File: src/rtl/spi_counter_core_if.sv
// Control/status bundle between the SPI register decoder (master) and the counter core (slave).
interface spi_counter_core_if #(
  parameter int unsigned WIDTH = 14
);
  logic             i_runstop;
  logic             i_clear;
  logic             i_load;
  logic [WIDTH-1:0] i_load_val;
  logic             i_dir;
  logic             i_sat;
  logic [WIDTH-1:0] counter;
  logic             o_tick;
  logic             o_tc;
  logic             o_ovf;

  modport master (
    output i_runstop, i_clear, i_load, i_load_val, i_dir, i_sat,
    input  counter, o_tick, o_tc, o_ovf
  );

  modport slave (
    input  i_runstop, i_clear, i_load, i_load_val, i_dir, i_sat,
    output counter, o_tick, o_tc, o_ovf
  );
endinterface

File: src/rtl/spi_counter_core.sv
// Prescaled up/down counter with wrap/saturate, clamped parallel load and tc/ovf flags.
module spi_counter_core #(
  parameter int unsigned WIDTH     = 14,
  parameter int unsigned MAX_COUNT = 9999,
  parameter int unsigned TICK_DIV  = 100_000_000
) (
  input logic               clk,
  input logic               reset_n,
  spi_counter_core_if.slave bus
);
  localparam int unsigned      PreW    = (TICK_DIV > 1) ? $clog2(TICK_DIV) : 1;
  localparam logic [PreW-1:0]  PreLast = PreW'(TICK_DIV - 1);
  localparam logic [WIDTH-1:0] MaxVal  = WIDTH'(MAX_COUNT);

  if (MAX_COUNT < 1 || TICK_DIV < 1 || (64'(MAX_COUNT) >> WIDTH) != 64'd0) begin : g_param_check
    $error("spi_counter_core: MAX_COUNT must be 1..2^WIDTH-1 and TICK_DIV >= 1");
  end

  logic [PreW-1:0]  pre_q, pre_d;
  logic [WIDTH-1:0] counter_q, counter_d;
  logic             tc_q, tc_d;
  logic             ovf_q, ovf_d;
  logic             tick;

  assign tick = bus.i_runstop && (pre_q == PreLast);

  always_comb begin
    pre_d     = pre_q;
    counter_d = counter_q;
    tc_d      = 1'b0;
    ovf_d     = ovf_q;
    if (bus.i_clear) begin
      pre_d     = '0;
      counter_d = '0;
      ovf_d     = 1'b0;
    end else begin
      // Prescaler holds while stopped so a paused period resumes where it left off.
      if (bus.i_runstop) begin
        pre_d = tick ? '0 : pre_q + PreW'(1);
      end
      if (bus.i_load) begin
        counter_d = (bus.i_load_val > MaxVal) ? MaxVal : bus.i_load_val;
      end else if (tick) begin
        if (bus.i_dir) begin
          if (counter_q < MaxVal) begin
            counter_d = counter_q + WIDTH'(1);
          end else begin
            counter_d = bus.i_sat ? MaxVal : '0;
            tc_d      = 1'b1;
            ovf_d     = 1'b1;
          end
        end else begin
          if (counter_q != '0) begin
            counter_d = counter_q - WIDTH'(1);
          end else begin
            counter_d = bus.i_sat ? '0 : MaxVal;
            tc_d      = 1'b1;
            ovf_d     = 1'b1;
          end
        end
      end
    end
  end

  always_ff @(posedge clk or negedge reset_n) begin
    if (!reset_n) begin
      pre_q     <= '0;
      counter_q <= '0;
      tc_q      <= 1'b0;
      ovf_q     <= 1'b0;
    end else begin
      pre_q     <= pre_d;
      counter_q <= counter_d;
      tc_q      <= tc_d;
      ovf_q     <= ovf_d;
    end
  end

  assign bus.counter = counter_q;
  assign bus.o_tick  = tick;
  assign bus.o_tc    = tc_q;
  assign bus.o_ovf   = ovf_q;
endmodule
File: src/flat_wrapper.sv
// flat-port wrapper written by rule: the top's interface ports become plain ports
module spi_counter_core_flat 
#(
  parameter int unsigned WIDTH     = 14,
  parameter int unsigned MAX_COUNT = 9999,
  parameter int unsigned TICK_DIV  = 100_000_000
)
  (clk, reset_n, bus_i_runstop, bus_i_clear, bus_i_load, bus_i_load_val, bus_i_dir, bus_i_sat, bus_counter, bus_o_tick, bus_o_tc, bus_o_ovf);
  spi_counter_core_if #(.WIDTH(WIDTH)) bus_i ();
  input logic clk;
  input logic reset_n;
  input wire logic [$bits(bus_i.i_runstop)-1:0] bus_i_runstop;
  input wire logic [$bits(bus_i.i_clear)-1:0] bus_i_clear;
  input wire logic [$bits(bus_i.i_load)-1:0] bus_i_load;
  input wire logic [$bits(bus_i.i_load_val)-1:0] bus_i_load_val;
  input wire logic [$bits(bus_i.i_dir)-1:0] bus_i_dir;
  input wire logic [$bits(bus_i.i_sat)-1:0] bus_i_sat;
  output wire logic [$bits(bus_i.counter)-1:0] bus_counter;
  output wire logic [$bits(bus_i.o_tick)-1:0] bus_o_tick;
  output wire logic [$bits(bus_i.o_tc)-1:0] bus_o_tc;
  output wire logic [$bits(bus_i.o_ovf)-1:0] bus_o_ovf;
  assign bus_i.i_runstop = bus_i_runstop;
  assign bus_i.i_clear = bus_i_clear;
  assign bus_i.i_load = bus_i_load;
  assign bus_i.i_load_val = bus_i_load_val;
  assign bus_i.i_dir = bus_i_dir;
  assign bus_i.i_sat = bus_i_sat;
  assign bus_counter = bus_i.counter;
  assign bus_o_tick = bus_i.o_tick;
  assign bus_o_tc = bus_i.o_tc;
  assign bus_o_ovf = bus_i.o_ovf;
  spi_counter_core #(.WIDTH(WIDTH), .MAX_COUNT(MAX_COUNT), .TICK_DIV(TICK_DIV)) u_core (.clk(clk), .reset_n(reset_n), .bus(bus_i));
endmodule
File: config.mk
export PLATFORM = ihp-sg13g2
export DESIGN_NAME = spi_counter_core_flat
export DESIGN_NICKNAME = d
export VERILOG_FILES = /design/src/rtl/spi_counter_core_if.sv /design/src/rtl/spi_counter_core.sv /design/src/flat_wrapper.sv
export SDC_FILE = /design/constraint.sdc
export NUM_CORES = 1
export LEC_CHECK = 0
export BUFFER_PORTS_ARGS = -buffer_cell sg13g2_buf_4
export CAP_MARGIN = 20
export CORE_UTILIZATION = 35
export CTS_CLUSTER_SIZE = 6
export DETAILED_ROUTE_END_ITERATION = 8
export SYNTH_ARGS = -nofsm -noshare
export SYNTH_HDL_FRONTEND = slang
export SYNTH_SLANG_ARGS = --single-unit
File: constraint.sdc
create_clock -name clk -period 1.6 [get_ports clk]
set_input_delay 0.08 -clock clk [delete_from_list [all_inputs] [get_ports clk]]
set_output_delay 0.08 -clock clk [all_outputs]
set_load 0.005 [all_outputs]
==> results.txt, run 1 <==
----------------------------------------------------
[Critical path]
  Worst-path maximum fanout ... 6
  CP Launch Type ... flip-flop
  Setup slack, reg-to-reg ... 0.14 ns
  Start point of the critical path ... u_core.pre_q[0]
  Worst reg2reg path startpoint ... u_core.pre_q[0]
  Setup Crit Path Kind ... flip-flop to flip-flop
  Setup crit end kind ... flip-flop
  Cell depth of the worst flop-to-flop path ... 6
  Data arrival time of the critical path ... 1.58 ns
  Last element of the critical path ... u_core.bus.counter[2]
  Capturing point of the worst reg2reg path ... u_core.bus.counter[2]
  Required arrival time at the worst endpoint ... between 1.5 and 2 ns

[Layout]
  Final standard cell utilization of the core ... between 40% and 50%
  Fraction of layout cells with a size suffix above 1 ... between 10% and 20%
  Area Growth Syn to Fin ... 11.9%
  Final non-filler cell total ... between 400 and 500
  Post-layout net count ... between 400 and 500
  Ant diodes ... 0
  Final Cell Area ... 0.00636 sq mm

[Timing]
  Setup Viol. Count Final ... 0
  Aggregate negative setup slack ... 0 ns
  Worst-margin pin slew ... 0.282 ns
  Setup clock skew after layout ... 0.0109 ns
  Number of max-slew violations in the final report ... 0
  Number of max-fanout violations in the final report ... 0
  Number of hold violations in the final report ... 0
  Max-slew headroom at the worst pin ... 88.8%
  F_max ... 0.686 GHz
  Smallest hold slack ... 0.0187 ns
  RSZ-0062 raised after global routing ... false
  Setup slack after layout ... 0.142 ns
  Final Critical Period ... 1.46 ns
  Final worst path period share ... approximately nine tenths

[Die]
  Overall die area ... 0.0264 sq mm
  Core region area ... 0.0159 sq mm
  DIE WIDTH ... roughly 160 um
  Die span in y ... 163 um
  IO Count ... 38
  Floorplan row count ... 33
  Tapcells inserted ... 0
  Initial Util ... 35.9%

[Yosys]
  Warnings from Yosys ... 1
  Sequential area share after synthesis ... between 30% and 40%
  Netlist area before placement ... about 0.0057 sq mm
  Mapped Cells ... 386
  Synthesized Nets ... 407
  Unique cell type count in the Yosys netlist ... 36
  Mean instance size in the synthesized netlist ... around 15 sq um
  Number of synthesized register bits ... 43

[Placed design]
  Placed Area ... 0.00620 sq mm
  Count of input and output buffers ... 37
  Global placement routability congestion ... 0.459
  Number of placed instances, taps included ... 446
  Worst setup slack after placement ... 0.116 ns
  Estimated wirelength of the detail-placed design ... just under 10000 um

[Routing]
  Starting DRT DRC Count ... 202
  Final wirelength ... ~12000 um
  Detailed Routing Iterations Pass 1 ... 4
  Via Count ... 3025
  Drt wl/cell ... 26.9 um
  Residual DRC ... 0
  Ratio of routed vias to standard cells ... 6.56
  Post-route ant nets ... 0

[Clocking]
  Clock sink total ... 43
  Clock slew at the register clock pins of the worst setup and hold paths ... roughly 0.05 ns
  Cell at the root of the clock tree ... sg13g2_buf_4
  Later-pin clock latency in the skew report ... around 0.24 ns
  Count of hold buffers inserted by post-cts repair ... 0
  Number of CTS-inserted buffers ... 9
  Largest buffer count on any clock path ... 2
  Clock tree from TritonCTS ... built
  Level count of the clock H-tree ... 3

[Pwr]
  Peak supply drop ... 5.03 mV
  Leakage component of the power ... 612 nW
  PnR Total Power ... 2.34 mW
  Power Dens Cells ... 367 mW/mm^2

[Run]
  Max capacitance violation total ... 0

[Run status]
  Outcome ... finished, final reports clean

[Global route]
  GRT overflow ... 0
  Antenna violations before repair ... 0
  Wire length of the first global-routing pass ... 20100 um
  Number of global-route vias before repair ... about 3000
  Total global routing track utilization ... between 6 and 7%
  Pin count of the biggest net entering global routing ... 9

[Hold path]
  Classification of the worst-slack hold path ... primary input to flip-flop
  Hold path depth ... 3

----------------------------------------------------
## cell families (layout without fill, tap and decap cells)
family / count (synthesis) / in the layout / synth area share (%)
flip-flops: 43 / 43 / 37.0
buffers and inverters: 38 / 113 / 8.07
multiplexers: 5 / 5 / 1.59
AO/OA/AOI/OAI: 80 / 80 / 14.9
AND/OR/NAND/NOR: 195 / 195 / 32.1
XOR/XNOR: 25 / 25 / 6.38
## worst max-delay path: stages, from the launching register on
cell and delay (ns):
sg13g2_dfrbpq_1 0.25, sg13g2_and4_1 0.23, sg13g2_nand4_1 0.17, sg13g2_nor4_2 0.20, sg13g2_a21oi_1 0.21, sg13g2_a221oi_1 0.19, sg13g2_a21oi_1 0.09
## registers in the layout, indices dropped and copies added (netlist names)
register and cells:
u_core.bus.counter 14, u_core.bus.o_tc 1, u_core.bus.o_ovf 1, u_core.pre_q 27
## power by group
| part | switching (mW) | total, mW | internal [mW] |
|---|---|---|---|
| clock | 0.280 | 0.497 | 0.217 |
| combinational | 0.184 | 0.332 | 0.148 |
| sequential | 0.0255 | 1.51 | 1.48 |
| total | 0.489 | 2.34 | 1.85 |
## cell usage after synthesis (all sizes together)
cell type | instances | area, sq um
dfrbpq | 43 | 2110
or2 | 5 | 45.4
buf | 23 | 374
nand3 | 27 | 245
inv | 15 | 85.3
and2 | 13 | 120
xnor2 | 11 | 160
and4 | 5 | 72.6
nand2b | 7 | 63.5
a21o | 9 | 114
nor2b | 6 | 54.4
a21oi | 30 | 278
and3 | 5 | 63.5
nand3b | 1 | 12.7
nor3 | 13 | 125
nor2 | 53 | 385
o21ai | 22 | 200
a22oi | 6 | 65.1
nand4 | 13 | 142
nor4 | 12 | 196
xor2 | 14 | 203
or3 | 7 | 90.7
nand2 | 27 | 196
a221oi | 13 | 189
or4 | 1 | 14.5
mux2 | 5 | 90.7
## cell type report
class | count | area (sq um)
multi-input combinational | 305 | 3120
clock buffer | 9 | 131
inverter | 15 | 85.3
sequential | 43 | 2110
timing repair buffer | 84 | 891
fill | 1043 | 9500
clock inverter | 5 | 27.2
## placed cells by master (no fill, tap or decap), drive strengths merged
master	instances
or2	5
a221oi	13
or3	7
o21ai	22
dfrbpq	43
and4	5
and3	5
nand3	27
or4	1
nand4	13
a21oi	30
nor4	12
nor2b	6
a21o	9
nand3b	1
xnor2	11
nor2	53
and2	13
nor3	13
a22oi	6
buf	93
nand2b	7
nand2	27
inv	20
mux2	5
xor2	14
## layer usage
| layer | GRT usage (%) | routed length [um] | part of all wire (%) |
|---|---|---|---|
| Metal2 | 17.4 | 6550 | 53 |
| Metal3 | 10.2 | 5320 | 43 |
| Metal4 | 0 | 479 | 3.9 |
| Metal5 | 0 | 30 | 0.24 |
## worst min-delay path by stage
stage	endpoint	slack, ns	from
3_3_place_gp	u_core.bus.counter[12]	0.27	bus_i_load_val[12]
5_1_grt	u_core.bus.counter[12]	0.005	bus_i_load_val[12]
3_5_place_dp	u_core.bus.counter[12]	0.27	bus_i_load_val[12]
4_1_cts	u_core.bus.counter[12]	0.009	bus_i_load_val[12]
6_report	u_core.bus.counter[12]	0.02	bus_i_load_val[12]
2_1_floorplan	u_core.bus.counter[0]	0.18	reset_n
## timing repair
item                                    in CTS  in global routing
resized for setup                            0                  1
endpoints found under the setup margin       0                  8
setup buffers                                0                  1
Note: power is estimated with default switching activity, not from simulation.
==> run 2, diff against run 1 <==
Clock period 1.6 ns to 1.8 ns, I/O delays scaled along.
==> results.txt, run 2 (same netlist as run 1, synthesis figures left out) <==
----------------------------------------------------
[Layout]
  Final non-filler cell total ... 454 (was 461)
  Area Growth Syn to Fin ... 10.8% (was 11.9%)
  Register bank with the most flops ... u_core.pre_q (unchanged)
  Fraction of layout cells with a size suffix above 1 ... 13.2% (was 13.4%)
  Ant diodes ... 0 (unchanged)
  Commonest cells after routing, fill and taps aside ... sg13g2_nor2_1, sg13g2_buf_4, sg13g2_dfrbpq_1 (was sg13g2_nor2_1, sg13g2_buf_4, sg13g2_buf_1, sg13g2_dfrbpq_1, sg13g2_a21oi_1)
  Flip-flop count of the largest register, all copies and words added ... 27 (unchanged)
  Final Cell Area ... 0.00631 sq mm (was 0.00636 sq mm)
  Post-layout net count ... 472 (was 479)
  Commonest non-fill, non-tap cell in the layout ... sg13g2_nor2_1 (unchanged)

[Placed design]
  Estimated wirelength of the detail-placed design ... 9730 um (was 9640 um)
  Global placement routability congestion ... 0.466 (was 0.459)
  Placed Area ... 0.00615 sq mm (was 0.00620 sq mm)
  Number of placed instances, taps included ... 440 (was 446)
  Count of input and output buffers ... 37 (unchanged)

[Global route]
  Pin count of the biggest net entering global routing ... 9 (unchanged)
  Antenna violations before repair ... 0 (unchanged)
  Wire length of the first global-routing pass ... 20100 um (about the same)
  GRT overflow ... 0 (unchanged)
  Number of global-route vias before repair ... 3086 (was 3068)
  Total global routing track utilization ... 6.58% (was 6.69%)

[Clocking]
  Count of hold buffers inserted by post-cts repair ... 0 (unchanged)
  Number of CTS-inserted buffers ... 9 (unchanged)
  Largest buffer count on any clock path ... 2 (unchanged)
  Clock tree from TritonCTS ... built (unchanged)
  Clock sink total ... 43 (unchanged)
  Cell at the root of the clock tree ... sg13g2_buf_4 (unchanged)
  Number of instances resized during post-cts repair ... 0 (unchanged)
  Level count of the clock H-tree ... 3 (unchanged)
  Post CTS Setup Buffer Count ... 0 (unchanged)
  Later-pin clock latency in the skew report ... 0.23 ns (was 0.24 ns)
  Clock slew at the register clock pins of the worst setup and hold paths ... 0.05 ns (about the same)

[Routing]
  Metal4 wire length ... 465 um (was 479 um)
  Drt wl/cell ... 27.2 um (was 26.9 um)
  Final wirelength ... 12300 um (was 12400 um)
  Starting DRT DRC Count ... 215 (was 202)
  Routed length on Metal2 ... 6500 um (was 6550 um)
  Post-route ant nets ... 0 (unchanged)
  Ratio of routed vias to standard cells ... 6.61 (was 6.56)
  Residual DRC ... 0 (unchanged)
  Via Count ... 3002 (was 3025)
  Detailed Routing Iterations Pass 1 ... 4 (unchanged)
  Routed length on Metal3 ... 5380 um (was 5320 um)

[Timing]
  Number of hold violations in the final report ... 0 (unchanged)
  Number of max-fanout violations in the final report ... 0 (unchanged)
  Setup clock skew after layout ... 0.0123 ns (was 0.0109 ns)
  RSZ-0062 raised after global routing ... false (unchanged)
  Setup Viol. Count Final ... 0 (unchanged)
  Final worst path period share ... about 86%
  Worst-margin pin slew ... 0.426 ns (was 0.282 ns)
  Final Critical Period ... 1.56 ns
  F_max ... 0.643 GHz
  Aggregate negative setup slack ... 0 ns (unchanged)
  Max-slew headroom at the worst pin ... 83.0% (was 88.8%)
  Number of max-slew violations in the final report ... 0 (unchanged)

[Pwr]
  Switching portion of total power ... 20.3% (was 20.9%)
  Share of power burned in the clock network ... 20.7% (was 21.3%)
  Power share of the sequential group ... 65.2% (was 64.5%)
  Switching power summed over all nets ... 0.419 mW (was 0.489 mW)
  Comb pwr share ... 14.1% (was 14.2%)
  PnR Total Power ... 2.06 mW (was 2.34 mW)
  Leakage component of the power ... 616 nW (was 612 nW)
  Internal power ... 1.64 mW (was 1.85 mW)
  Power Dens Cells ... 326 mW/mm^2 (was 367 mW/mm^2)
  Peak supply drop ... 3.26 mV (was 5.03 mV)

[Critical path]
  Data arrival time of the critical path ... 1.47 ns (was 1.58 ns)
  Required arrival time at the worst endpoint ... 1.71 ns (was 1.73 ns)
  Worst-path maximum fanout ... 6 (unchanged)
  Setup Crit Path Kind ... flip-flop to output pin (was flip-flop to flip-flop)
  Critical path's largest stage delay ... 0.25 ns (about the same)
  Worst path cell trace ... nor4_1 > nand4_1 > nor4_2 > buf_1 > buf_2 > buf_4 (was and4_1 > nand4_1 > nor4_2 > a21oi_1 > a221oi_1 > a21oi_1)
  Setup crit end kind ... output pin (was flip-flop)
  CP Launch Type ... flip-flop (unchanged)
  Slowest cell on the critical path ... sg13g2_nand4_1 (was sg13g2_dfrbpq_1)

[Die]
  Initial Util ... 35.9% (unchanged)
  Overall die area ... 0.0264 sq mm (unchanged)
  Core region area ... 0.0159 sq mm (unchanged)
  DIE WIDTH ... 163 um (unchanged)
  Tapcells inserted ... 0 (unchanged)
  Floorplan row count ... 33 (unchanged)
  IO Count ... 38 (unchanged)
  Die span in y ... 163 um (unchanged)

[Run]
  Max capacitance violation total ... 0 (unchanged)

[Run status]
  Outcome ... finished, final reports clean (unchanged)

[Hold path]
  Classification of the worst-slack hold path ... primary input to flip-flop (unchanged)

----------------------------------------------------
## run 2: layer usage
layer   up-vias  share of wire (%)  GRT usage [%]
Metal1     1540                  -              -
Metal2     1376                 53           16.8
Metal3       86                 44           10.1
Metal4        0                3.8          0.191
Metal5        -                  0              0
## run 2: metrics by stage
step | utilization [%] | worst slack [ns] | hold slack (ns)
5_1_grt | 39.7 | 0.0894 | 0.0298
3_3_place_gp | 38.7 | 0.307 | 0.283
4_1_cts | 39.7 | 0.215 | 0.0440
6_report | 39.7 | 0.244 | 0.0577
2_1_floorplan | - | 0.452 | 0.187
3_5_place_dp | 38.7 | 0.279 | 0.288
## run 2: cell type report
class                      count  area [sq um]
fill                        1030          9560
multi-input combinational    305          3120
sequential                    43          2110
timing repair buffer          77           831
clock buffer                   9           131
inverter                      15          85.3
clock inverter                 5          27.2
## run 2: worst max-delay path, delay by kind of cell (launching register included)
kind / cells / cell delay (ns)
simple gates: 3 / 0.62
buf+inv: 3 / 0.42
flops: 1 / 0.21
## run 2: power by group through the flow
stage	Combinational, mW	Clock, mW	Sequential [mW]
after global routing	0.321	0.482	1.34
after global placement	0.283	0	1.36
after CTS	0.289	0.441	1.34
after floorplan	0.197	0	1.35
after detailed placement	0.287	0	1.36
final	0.290	0.426	1.34
## run 2: path summary, 6_finish.rpt
check                      slack, ns               start                     end  cells after the start
setup / recovery                0.24     u_core.pre_q[9]              bus_o_tick                      6
hold / removal                  0.06  bus_i_load_val[11]  u_core.bus.counter[11]                      2
setup reg to reg                0.27     u_core.pre_q[0]  u_core.bus.counter[12]                      7
hold reg to reg                 0.31    u_core.bus.o_ovf        u_core.bus.o_ovf                      2
max in group asynchronous       1.22             reset_n  u_core.bus.counter[11]                      3
min in group asynchronous       0.07             reset_n         u_core.pre_q[4]                      1
